===== src/rtl/pipe_ctrl_pkg.sv =====
// Shared types and constants for the five-stage pipeline sequencing controller.
package pipe_ctrl_pkg;

  localparam int XLEN        = 32;
  localparam int RFIDX_WIDTH = 5;
  localparam int DCNT_W      = 3;

  typedef enum logic [1:0] {
    ST_RUN    = 2'd0,
    ST_DRAIN  = 2'd1,
    ST_HALTED = 2'd2
  } pc_state_e;

  // Per-cycle pipeline register controls; a flush loads a bubble (control fields 0).
  typedef struct packed {
    logic pc_en;
    logic if_id_en;
    logic id_ex_en;
    logic ex_mem_en;
    logic if_id_flush;
    logic id_ex_flush;
    logic mem_wb_flush;
  } pipe_ctrl_t;

  // Free-running pipeline: every register loads, nothing squashed.
  localparam pipe_ctrl_t CTRL_PASS   = '{1'b1, 1'b1, 1'b1, 1'b1, 1'b0, 1'b0, 1'b0};
  // Frozen pipeline: nothing moves, nothing squashed.
  localparam pipe_ctrl_t CTRL_FREEZE = '{1'b0, 1'b0, 1'b0, 1'b0, 1'b0, 1'b0, 1'b0};
  // Data-memory wait: upstream frozen, bubble written into MEM/WB.
  localparam pipe_ctrl_t CTRL_MEMWAIT = '{1'b0, 1'b0, 1'b0, 1'b0, 1'b0, 1'b0, 1'b1};

endpackage


===== src/rtl/pipe_ctrl_hazard_detect.sv =====
// Load-use hazard comparison between the ID instruction and a load sitting in EX.
module hazard_detect
  import pipe_ctrl_pkg::*;
(
  input  logic [RFIDX_WIDTH-1:0] id_rs1_index,
  input  logic [RFIDX_WIDTH-1:0] id_rs2_index,
  input  logic                   id_rs1_used,
  input  logic                   id_rs2_used,
  input  logic [RFIDX_WIDTH-1:0] ex_rd_index,
  input  logic                   ex_mem_read,
  output logic                   load_use
);

  logic rs1_hit, rs2_hit;

  // x0 is never a real producer, so a load targeting it can't create a hazard.
  always_comb begin
    rs1_hit  = id_rs1_used && (id_rs1_index == ex_rd_index);
    rs2_hit  = id_rs2_used && (id_rs2_index == ex_rd_index);
    load_use = ex_mem_read && (ex_rd_index != '0) && (rs1_hit || rs2_hit);
  end

endmodule


===== src/rtl/pipe_ctrl.sv =====
// Pipeline sequencing controller: hazard stalls, branch squashes, memory waits,
// drain-then-halt sequencing and stall/flush event counters.
module pipe_ctrl
  import pipe_ctrl_pkg::*;
#(
  parameter int DRAIN_CYCLES = 3
) (
  input  logic                   clk,
  input  logic                   rst_n,
  input  logic [RFIDX_WIDTH-1:0] id_rs1_index,
  input  logic [RFIDX_WIDTH-1:0] id_rs2_index,
  input  logic                   id_rs1_used,
  input  logic                   id_rs2_used,
  input  logic [RFIDX_WIDTH-1:0] ex_rd_index,
  input  logic                   ex_mem_read,
  input  logic                   ex_take,
  input  logic                   dmem_req,
  input  logic                   dmem_ack,
  input  logic                   halt_req,
  input  logic                   cnt_clr,
  output logic                   pc_en,
  output logic                   if_id_en,
  output logic                   id_ex_en,
  output logic                   ex_mem_en,
  output logic                   if_id_flush,
  output logic                   id_ex_flush,
  output logic                   mem_wb_flush,
  output logic                   halted,
  output logic [XLEN-1:0]        stall_cycles,
  output logic [XLEN-1:0]        flush_count
);

  localparam logic [DCNT_W-1:0] DRAIN_INIT = DCNT_W'(DRAIN_CYCLES);

  pc_state_e         state;
  logic [DCNT_W-1:0] drain_cnt;
  logic              mem_stall;
  logic              load_use;
  logic              take_evt;
  logic              stall_evt;
  pipe_ctrl_t        ctrl;

  hazard_detect u_hazard (
    .id_rs1_index (id_rs1_index),
    .id_rs2_index (id_rs2_index),
    .id_rs1_used  (id_rs1_used),
    .id_rs2_used  (id_rs2_used),
    .ex_rd_index  (ex_rd_index),
    .ex_mem_read  (ex_mem_read),
    .load_use     (load_use)
  );

  assign mem_stall = dmem_req && !dmem_ack;

  // Output mux: memory wait overrides everything, then halted freeze, then branch > load-use > drain.
  always_comb begin
    ctrl = CTRL_PASS;
    if (mem_stall) begin
      ctrl = CTRL_MEMWAIT;
    end else if (state == ST_HALTED) begin
      ctrl = CTRL_FREEZE;
    end else if (ex_take) begin
      // PC stays enabled so the redirect target is captured, even while draining.
      ctrl.if_id_flush = 1'b1;
      ctrl.id_ex_flush = 1'b1;
    end else if (load_use) begin
      // Hold ID in place (no flush into IF/ID) and slip one bubble into EX.
      ctrl.pc_en       = 1'b0;
      ctrl.if_id_en    = 1'b0;
      ctrl.id_ex_flush = 1'b1;
    end else if (state == ST_DRAIN) begin
      ctrl.pc_en       = 1'b0;
      ctrl.if_id_flush = 1'b1;
    end
  end

  assign pc_en        = ctrl.pc_en;
  assign if_id_en     = ctrl.if_id_en;
  assign id_ex_en     = ctrl.id_ex_en;
  assign ex_mem_en    = ctrl.ex_mem_en;
  assign if_id_flush  = ctrl.if_id_flush;
  assign id_ex_flush  = ctrl.id_ex_flush;
  assign mem_wb_flush = ctrl.mem_wb_flush;

  assign take_evt  = ex_take && !mem_stall && (state != ST_HALTED);
  assign stall_evt = !ctrl.pc_en && (state != ST_HALTED);

  // Halt sequencing FSM; a memory wait freezes state, drain count and halted.
  always_ff @(posedge clk or negedge rst_n) begin
    if (!rst_n) begin
      state     <= ST_RUN;
      drain_cnt <= '0;
      halted    <= 1'b0;
    end else if (!mem_stall) begin
      case (state)
        ST_RUN: begin
          if (halt_req) begin
            state     <= ST_DRAIN;
            drain_cnt <= DRAIN_INIT;
          end
        end
        ST_DRAIN: begin
          if (!halt_req) begin
            state     <= ST_RUN;
            drain_cnt <= '0;
          end else if (drain_cnt <= DCNT_W'(1)) begin
            // Last drain cycle: counter reaches zero and the pipe is empty.
            state     <= ST_HALTED;
            drain_cnt <= '0;
            halted    <= 1'b1;
          end else begin
            drain_cnt <= drain_cnt - DCNT_W'(1);
          end
        end
        ST_HALTED: begin
          if (!halt_req) begin
            state  <= ST_RUN;
            halted <= 1'b0;
          end
        end
        default: begin
          state     <= ST_RUN;
          drain_cnt <= '0;
          halted    <= 1'b0;
        end
      endcase
    end
  end

  // Event counters; clear wins over a same-cycle increment, both wrap.
  always_ff @(posedge clk or negedge rst_n) begin
    if (!rst_n) begin
      stall_cycles <= '0;
      flush_count  <= '0;
    end else if (cnt_clr) begin
      stall_cycles <= '0;
      flush_count  <= '0;
    end else begin
      if (stall_evt) stall_cycles <= stall_cycles + XLEN'(1);
      if (take_evt)  flush_count  <= flush_count + XLEN'(1);
    end
  end

endmodule


===== config.mk =====
export PLATFORM = asap7
export DESIGN_NAME = pipe_ctrl
export DESIGN_NICKNAME = d
export VERILOG_FILES = /design/src/rtl/pipe_ctrl_pkg.sv /design/src/rtl/pipe_ctrl_hazard_detect.sv /design/src/rtl/pipe_ctrl.sv
export SDC_FILE = /design/constraint.sdc
export NUM_CORES = 1
export LEC_CHECK = 0
export BUFFER_PORTS_ARGS = -buffer_cell BUFx2_ASAP7_75t_R
export CELL_PAD_IN_SITES_DETAIL_PLACEMENT = 1
export CELL_PAD_IN_SITES_GLOBAL_PLACEMENT = 1
export CORE_ASPECT_RATIO = 0.6
export CORE_MARGIN = 1.2
export CORE_UTILIZATION = 44
export CORNER = TC
export DETAILED_ROUTE_END_ITERATION = 10
export HOLD_SLACK_MARGIN = 8.0
export PLACE_DENSITY_LB_ADDON = 0.1
export SLEW_MARGIN = 20
export SYNTH_ARGS = -nofsm -noshare
export SYNTH_HDL_FRONTEND = slang
export SYNTH_SLANG_ARGS = --single-unit

===== constraint.sdc =====
# times in ps, capacitances in fF
create_clock -name clk -period 440 [get_ports clk]
set_clock_uncertainty 20 [all_clocks]
set_input_delay 44 -clock clk [delete_from_list [all_inputs] [get_ports clk]]
set_output_delay 44 -clock clk [all_outputs]
set_load 10 [all_outputs]

# ---- After elaboration in Yosys (flattened, before gate mapping)
# Cells that the tools add are included.
dict set report word_totals {
  regBits 70
  mem_bits_ro 0
  n_memories 0
  ram_bits 0
  latch_bits 0
}
dict set report op_classes {
  n_eq_ne 10
  multipliers 0
  n_bitwise 3
  order_cmp 1
  n_shift 0
  reduce_logical 19
  div_mod_pow 0
  addsub 3
  mux 29
}
# operator count
set ops {}
lappend ops {{2-to-1 mux 32 bit} 4}
lappend ops {{adder 32 x 1 -> 32 bit (second input constant)} 2}
lappend ops {{2-to-1 mux 2 bit} 9}
lappend ops {{== test 5 bit} 2}
lappend ops {{2-to-1 mux 1 bit} 9}
lappend ops {{2-to-1 mux 3 bit} 3}
lappend ops {{case mux 3 bit (3 select lines)} 1}
lappend ops {{logical AND 1 bit} 8}
lappend ops {{inequality test 2 bit (second input constant)} 4}
lappend ops {{2-to-1 mux 7 bit} 1}
lappend ops {{case mux 2 bit (3 select lines)} 1}
lappend ops {{AND reduction 5 bit} 1}
lappend ops {{nonzero test 5 bit} 1}
lappend ops {{AND reduction 4 bit} 1}
lappend ops {{nonzero test 2 bit} 2}
lappend ops {{less-or-equal comparator 3 x 1 -> 1 bit (second input constant)} 1}
lappend ops {{logical NOT 1 bit} 3}
lappend ops {{inequality test 3 x 2 -> 1 bit (second input constant)} 1}
lappend ops {{inverter 1 bit} 3}
lappend ops {{case mux 1 bit (3 select lines)} 1}
lappend ops {{AND reduction 3 bit} 1}
lappend ops {{subtractor 3 x 1 -> 3 bit (second input constant)} 1}
lappend ops {{== test 2 x 1 -> 1 bit (second input constant)} 1}
lappend ops {{== test 2 bit (second input constant)} 1}
lappend ops {{3 further kinds} 3}

# ---- Depth between registers and ports, before layout
# Gate-level depths: netlist of the first run.
dict set report logic_depth {
  ltp_word 12
  mapped_depth 9
  ltp_nobuf 6
}

# ---- By module
# Synthesis of the first run repeated with hierarchy kept, for this count alone.
dict set report unflattened {
  cells_unflattened 508
  hier_area_um2 67.870
}
# module area_per_inst_um2 cells_per_inst n_inst
set by_module_without_submodules {}
lappend by_module_without_submodules {pipe_ctrl 65.639 492 1}
lappend by_module_without_submodules {hazard_detect 2.231 16 1}

# ---- Worst setup path after synthesis of the first run
# Ideal clock, no wire load.
dict set report synth_path {
  kind {reg-to-reg}
  startpoint {register state[1]}
  endpoint {register stall_cycles[11]}
  synth_period_minus_slack_ps 386.2
  path_stages_with_launch 9
  arrival_ps 337.7
  path_buffers 2
  path_slack_ps 53.8
  setup_ps 28.5
  required_time_ps 391.5
  path_cell_list {DFFASRHQNx1 > INVx2 > AOI22x1 > OAI21x1 > AO22x1 > BUFx2 > BUFx2 > AO21x1 > AOI21x1}
}
dict set report synth_between {
  elab_chain_cells 9
}
# element line_no
set synth_lines {}
lappend synth_lines {{start, declared} pipe_ctrl.sv:35} ;# pc_state_e state;
lappend synth_lines {{start signal, assigned} pipe_ctrl.sv:91} ;# state <= ST_RUN;
lappend synth_lines {{start signal, assigned} pipe_ctrl.sv:98} ;# state <= ST_DRAIN;
lappend synth_lines {{start signal, assigned} pipe_ctrl.sv:104} ;# state <= ST_RUN;
lappend synth_lines {{== test 2 x 1 -> 1 bit} pipe_ctrl.sv:71} ;# end else if (state == ST_DRAIN) begin
lappend synth_lines {{2-to-1 mux 1 bit} pipe_ctrl.sv:71}
lappend synth_lines {{2-to-1 mux 1 bit} pipe_ctrl.sv:66} ;# end else if (load_use) begin
lappend synth_lines {{2-to-1 mux 2 bit} pipe_ctrl.sv:62} ;# end else if (ex_take) begin
lappend synth_lines {{2-to-1 mux 2 bit} pipe_ctrl.sv:60} ;# end else if (state == ST_HALTED) begin
lappend synth_lines {{2-to-1 mux 7 bit} pipe_ctrl.sv:58} ;# if (mem_stall) begin
lappend synth_lines {{logical NOT 1 bit} pipe_ctrl.sv:86} ;# assign stall_evt = !ctrl.pc_en && (state != ST_HALTED);
lappend synth_lines {{logical AND 1 bit *} pipe_ctrl.sv:86}
lappend synth_lines {{nonzero test 2 bit (no line) *} --}
lappend synth_lines {{end signal, assigned} pipe_ctrl.sv:139} ;# if (stall_evt) stall_cycles <= stall_cycles + XLEN'(1);
lappend synth_lines {{end, declared} pipe_ctrl.sv:29} ;# output logic [XLEN-1:0] stall_cycles,
# Every way passes the cells marked *; elsewhere a longest branch is shown, timed or not.
# A chain may end at the register's enable or synchronous reset.

# ---- Worst setup path in the final report of the first run
dict set report layout_path {
  startpoint {register state[0]}
  endpoint {register stall_cycles[21]}
}
# The elaborated chain is that of the path after synthesis.

==> flow_summary.yaml, run 1 <==
timing:
  finalCritPeriodShare_pct: 88.5
  setup_viol_count_final: 0
  finalSetupTns_ps: 0
  max_slew_margin_pct: 50.6
  hold_viol: 0
  final_max_slew_viol_count: 0
  worstMarginPinSlew_ps: 158
  fin_ws_ps: 50.5
  whs_ps: 13.9
  rsz0062_at_grt: "no"
  fmax_ghz: 2.57
  post-route-min-period_ps: 390
detailed_routing:
  m3_length_um: 641
  top_layer: "M5"
  first_iter_violations: 132
  wl_um: 1510
  viasPerCell: 7.05
  ant_nets: 0
  dr_wl_m4_um: 153
  wl_m2_um: 666
  dr_total_vias: 4959
  drt-pass1-iter-count: 4
  post_drt_wl_per_cell_um: 2.14
  drc: 0
die:
  die_area_um2: 207
  die_h_um: 11.6
  coreArea_um2: 137
  die_w_um: 17.8
  ios: 97
  rows: 33
  start_util_pct: 45.7
setup_path:
  rrSetupSlack_ps: 50
  endpoint_kind: "flip-flop"
  cpPeakStageDelay_ps: 97
  cpMaxStageDelayCell: "DFFASRHQNx1"
  r2r_end: "stall_cycles[21]"
  reg2regPathDepth: 6
  cp_cell_sequence: "INVx1 > NAND2x1 > OAI21x1 > AO22x1 > AND3x1 > OA21x2"
  crit_buf_inv: 1
  path_delay_family: "compound AO/OA/AOI/OAI gates"
  r2r-start: "state[0]"
  start_kind: "flip-flop"
  arrival_ps: 416
  required_ps: 467
  critPathKind: "flip-flop to flip-flop"
  critPathMaxFanout: 19
cells_and_area:
  drive_gt1_share_pct: 34.1
  multi_input_area_um2: 30.5
  nNetsFinal: 657
  design_area_um2: 75.7
  fillers: 1032
  area_growth_pct: 21.3
  antenna_cells: 0
  regArea_um2: 26.5
power_and_ir_drop:
  seqPwrFrac_pct: 33.3
  power_per_cell_area_nw_per_um2: 5010
  swShare_pct: 42.7
  p_leak_nw: 57.9
  clockPowerShare_pct: 34.9
  combPwrFrac_pct: 31.8
  design_power_total_mw: 0.379
  intPower_mw: 0.217
  max-vdd-ir-drop_mv: 1.81
  switchingPower_mw: 0.162
flow_run:
  max_cap_violations: 0
clock_network:
  cts_tree: "built"
  clock_latency_ps: 64
  root_buffer: "BUFx4"
  postCtsSetupRepairBufs: 0
  hold_buffers: 7
  path_clk_slew_ps: 24
  htreeDepth: 3
  clock_path_buffers: 2
  cts_resized: 0
  cts_made_buffers: 9
  clkSinkCount: 70
hold_path:
  hold_class: "input port to flip-flop"
  hold_path_end: "stall_cycles[11]"
  min_path_cells: 3
  hold_start: "cnt_clr"
yosys:
  synthDominantCellAreaShare_pct: 42.5
  synth_area_um2: 62.4
  ys_seq_elements: 70
  synth_cell_types: 30
  syn_inst: 461
  synthTopCellsByCount: "INVx1, DFFASRHQNx1, OR3x1"
  synthFlopType: "DFFASRHQNx1"
  async_reset_ff_share_pct: 100
  syn_avg_cell_area_um2: 0.135
  synth_area_leaders: "DFFASRHQNx1, XNOR2x2, INVx1"
  ys_warn_count: 1
  seq_area_frac_synth_pct: 42.5
  yosysMostFrequentCell: "INVx1"
  synth_top_area_cell: "DFFASRHQNx1"
placed_design:
  place_congestion: 0.541
  hpwl_um: 1150
  dpl_cell_area_um2: 73.4
  place_ws_ps: 57.9
  portBuffers: 96
grt:
  grt_pass1_wl_um: 2410
  grt_pass1_vias: 4712
  grt.overflow.total: 0
  grt_usage_pct: 9.01
  grt_start_max_net_pins: 44
run_status:
  status: "completed"
==> cells in the final DEF (no fill, tap or decap), types with 19 or more instances in the layout <==
cell type,n
OR4x1,20
XNOR2x2,23
BUFx2,105
OA21x2,19
INVx1,76
OR3x1,34
TIEHIx1,70
AND3x1,29
OAI21x1,22
DFFASRHQNx1,70
==> power by group through the flow <==
stage               Sequential [mW]  Combinational (mW)  Clock [mW]
detailed placement            0.130               0.119           0
CTS                           0.126               0.121       0.134
finish                        0.126               0.121       0.132
floorplan                     0.127              0.0972           0
global route                  0.127               0.127       0.141
global placement              0.130               0.118           0
==> through the flow <==
stage               utilization, %  instances
global placement              53.7        679
floorplan                        -        530
finish                        55.4        703
detailed placement            53.7        679
global route                  55.4        703
CTS                           55.4        702
==> state kept, by name, indices dropped and copies added (netlist names) <==
signal and cells:
drain_cnt 3, stall_cycles 32, halted 1, flush_count 32, state 2
==> worst reg2reg max path, delay by kind of cell, from the launching register on <==
kind,cells,stage delay [ps]
AOI/OAI and AO/OA,3,141
DFF,1,97
and+or+nand+nor,2,72
buffers and inverters,1,42
==> per-layer routing <==
| metal | vias up | track usage [%] |
|---|---|---|
| M7 | - | 0 |
| M6 | 0 | 0 |
| M5 | 0 | 2.21 |
| M4 | 59 | 3.78 |
| M3 | 266 | 15.5 |
| M2 | 2782 | 22.9 |
| M1 | 1852 | - |
==> worst max-delay path by stage <==
stage                   from          endpoint  slack (ps)  depth (start not counted)
global placement    state[0]  stall_cycles[21]          63                          6
floorplan           state[1]  stall_cycles[11]          54                          8
CTS                 state[0]  stall_cycles[21]          51                          6
detailed placement  state[0]  stall_cycles[21]          58                          6
global route        state[0]  stall_cycles[21]          33                          6
finish              state[0]  stall_cycles[21]          50                          6
==> cells by family (layout without fill, tap and decap cells) <==
logic type	count (synthesis)	after routing	share of synthesized area, %
XOR/XNOR	23	23	5.91
AND/OR/NAND/NOR	175	175	26.5
other	1	70	0.0701
AO/OA/AOI/OAI	92	92	16.5
buffers and inverters	100	207	8.52
flip-flops	70	70	42.5
==> layout make-up <==
type,instances,area share (%)
multi-input cells,290,40.3
flip-flops and latches,70,35.0
repair buffers,114,11.3
inverters,77,4.47
tie cells,70,4.04
well taps,66,2.54
clock buffers,12,1.81
clock inverters,4,0.462
No activity file was read; power rests on OpenSTA's default activity.
==> run 2, diff against run 1 <==
CORE_UTILIZATION = 30   (was 44)
clock period = 390 ps   (was 440 ps; I/O delays follow)
==> run 2 against run 1 <==
Effect of this change: core utilization down 17 points; largest power group unchanged; register-to-register slack worse by 27 ps; sequential power up 11%; clock power up 13%; sequential cell count unchanged; worst hold slack worse by 1.2 ps; highest routed layer unchanged.
==> flow_summary.yaml, run 2 (same netlist as run 1, synthesis figures left out) <==
die:
  ios: 97
  die_area_um2: 285
  die_w_um: 21.0
  die_h_um: 13.6
  coreArea_um2: 201
  start_util_pct: 31.1
  rows: 40
hold_path:
  hold_class: "input port to flip-flop"
  hold_start: "cnt_clr"
  hold_path_end: "stall_cycles[7]"
  min_path_cells: 3
clock_network:
  path_clk_slew_ps: 23
  clock_latency_ps: 64
  cts_resized: 0
  clkSinkCount: 70
  clock_path_buffers: 2
  htreeDepth: 3
  root_buffer: "BUFx4"
  cts_made_buffers: 9
  cts_tree: "built"
grt:
  grt.overflow.total: 0
  grt_usage_pct: 7.11
  grt_pass1_vias: 4751
  grt_start_max_net_pins: 52
  grt_pass1_wl_um: 2530
timing:
  setup_viol_count_final: 0
  fin_ws_ps: 23.2
  max_slew_margin_pct: 56.8
  hold_viol: 0
  finalCritPeriodShare_pct: 94.1
  rsz0062_at_grt: "no"
  finalSetupTns_ps: 0
  worstMarginPinSlew_ps: 138
  final_max_slew_viol_count: 0
  fmax_ghz: 2.73
  post-route-min-period_ps: 367
setup_path:
  cpMaxStageDelayCell: "DFFASRHQNx1"
  cp.depth: 6
  critPathMaxFanout: 10
  reg2regPathDepth: 6
  cp_cell_sequence: "OR5x1 > OR5x1 > OR2x2 > OR5x1 > OAI21x1 > AND3x2"
  r2r_end: "stall_cycles[30]"
  crit_buf_inv: 0
  start_kind: "flip-flop"
  rrSetupSlack_ps: 23
  required_ps: 417
  critPathKind: "flip-flop to flip-flop"
  endpoint_kind: "flip-flop"
  cp_common_cell: "OR5x1"
  path_delay_family: "simple AND/OR/NAND/NOR gates"
  cpPeakStageDelay_ps: 75
  arrival_ps: 394
  r2r-start: "stall_cycles[10]"
detailed_routing:
  post_drt_wl_per_cell_um: 2.23
  drt-pass1-iter-count: 3
  viasPerCell: 6.88
  dr_total_vias: 5022
  wl_um: 1630
  first_iter_violations: 143
  drc: 0
  ant_nets: 0
cells_and_area:
  final_core_utilization_pct: 38.6
  nNetsFinal: 672
  area_growth_pct: 24.2
  instances_no_fill: 730
  antenna_cells: 0
  layout_commonest_cell: "BUFx2"
  reg_top3: "flush_count: 32 flops, stall_cycles: 32 flops, drain_cnt: 3 flops"
  layout_common_cells: "BUFx2, INVx1, DFFASRHQNx1, TIEHIx1, OR3x1"
  design_area_um2: 77.5
  drive_gt1_share_pct: 35.4
placed_design:
  place_ws_ps: 27.4
  placedCellCount: 706
  portBuffers: 96
  place_congestion: 0.522
  hpwl_um: 1210
  dpl_cell_area_um2: 75.1
power_and_ir_drop:
  power_per_cell_area_nw_per_um2: 5550
  max-vdd-ir-drop_mv: 2.35
  p_leak_nw: 61.1
flow_run:
  max_cap_violations: 0
run_status:
  status: "completed"
[run 2: layout make-up]
cell class	instances	area, um^2
Clock buffer	14	1.65
Sequential cell	70	26.5
Fill cell	1288	123
Timing Repair Buffer	129	10.0
Tap cell	80	2.33
Multi-Input combinational cell	290	30.5
Tie cell	70	3.06
Inverter	77	3.38
[run 2: stage by stage]
stage / hold WS [ps] / power (mW)
after floorplan: -2.16 / 0.253
after global placement: 41.8 / 0.283
after detailed placement: 41.4 / 0.284
after CTS: 9.20 / 0.436
after global routing: 9.76 / 0.450
final: 12.7 / 0.430
[run 2: worst max-delay path by stage]
stage	slack [ps]	from	endpoint
floorplan	4	state[1]	stall_cycles[11]
global placement	35	stall_cycles[10]	stall_cycles[30]
detailed placement	27	stall_cycles[10]	stall_cycles[24]
CTS	26	stall_cycles[10]	stall_cycles[24]
global route	13	stall_cycles[10]	stall_cycles[24]
finish	23	stall_cycles[10]	stall_cycles[30]
[run 2: per-layer routing]
| metal | global-route usage, % | vias up | routed length, um |
|---|---|---|---|
| M1 | - | 1880 | - |
| M2 | 17.9 | 2833 | 749 |
| M3 | 11.9 | 251 | 667 |
| M4 | 3.54 | 58 | 160 |
| M5 | 1.81 | 0 | 48 |
| M6 | 0 | 0 | 0 |
| M7 | 0 | - | 0 |
[run 2: power breakdown]
part	switching [mW]	total (mW)	internal [mW]	leakage [nW]
combinational	0.0939	0.142	0.0476	49.0
clock	0.0727	0.149	0.0763	2.06
sequential	0.00823	0.140	0.132	10.0
[run 2: worst min-delay path, delay by kind of cell]
| kind | cells | cell delay (ps) |
|---|---|---|
| buffers and inverters | 2 | 55 |
| AOI/OAI and AO/OA | 1 | 16 |
[run 2: timing repair]
item                                   4_1_cts  5_1_grt
setup buffers                                0        0
endpoints found under the hold margin       43        0
hold buffers                                10        0
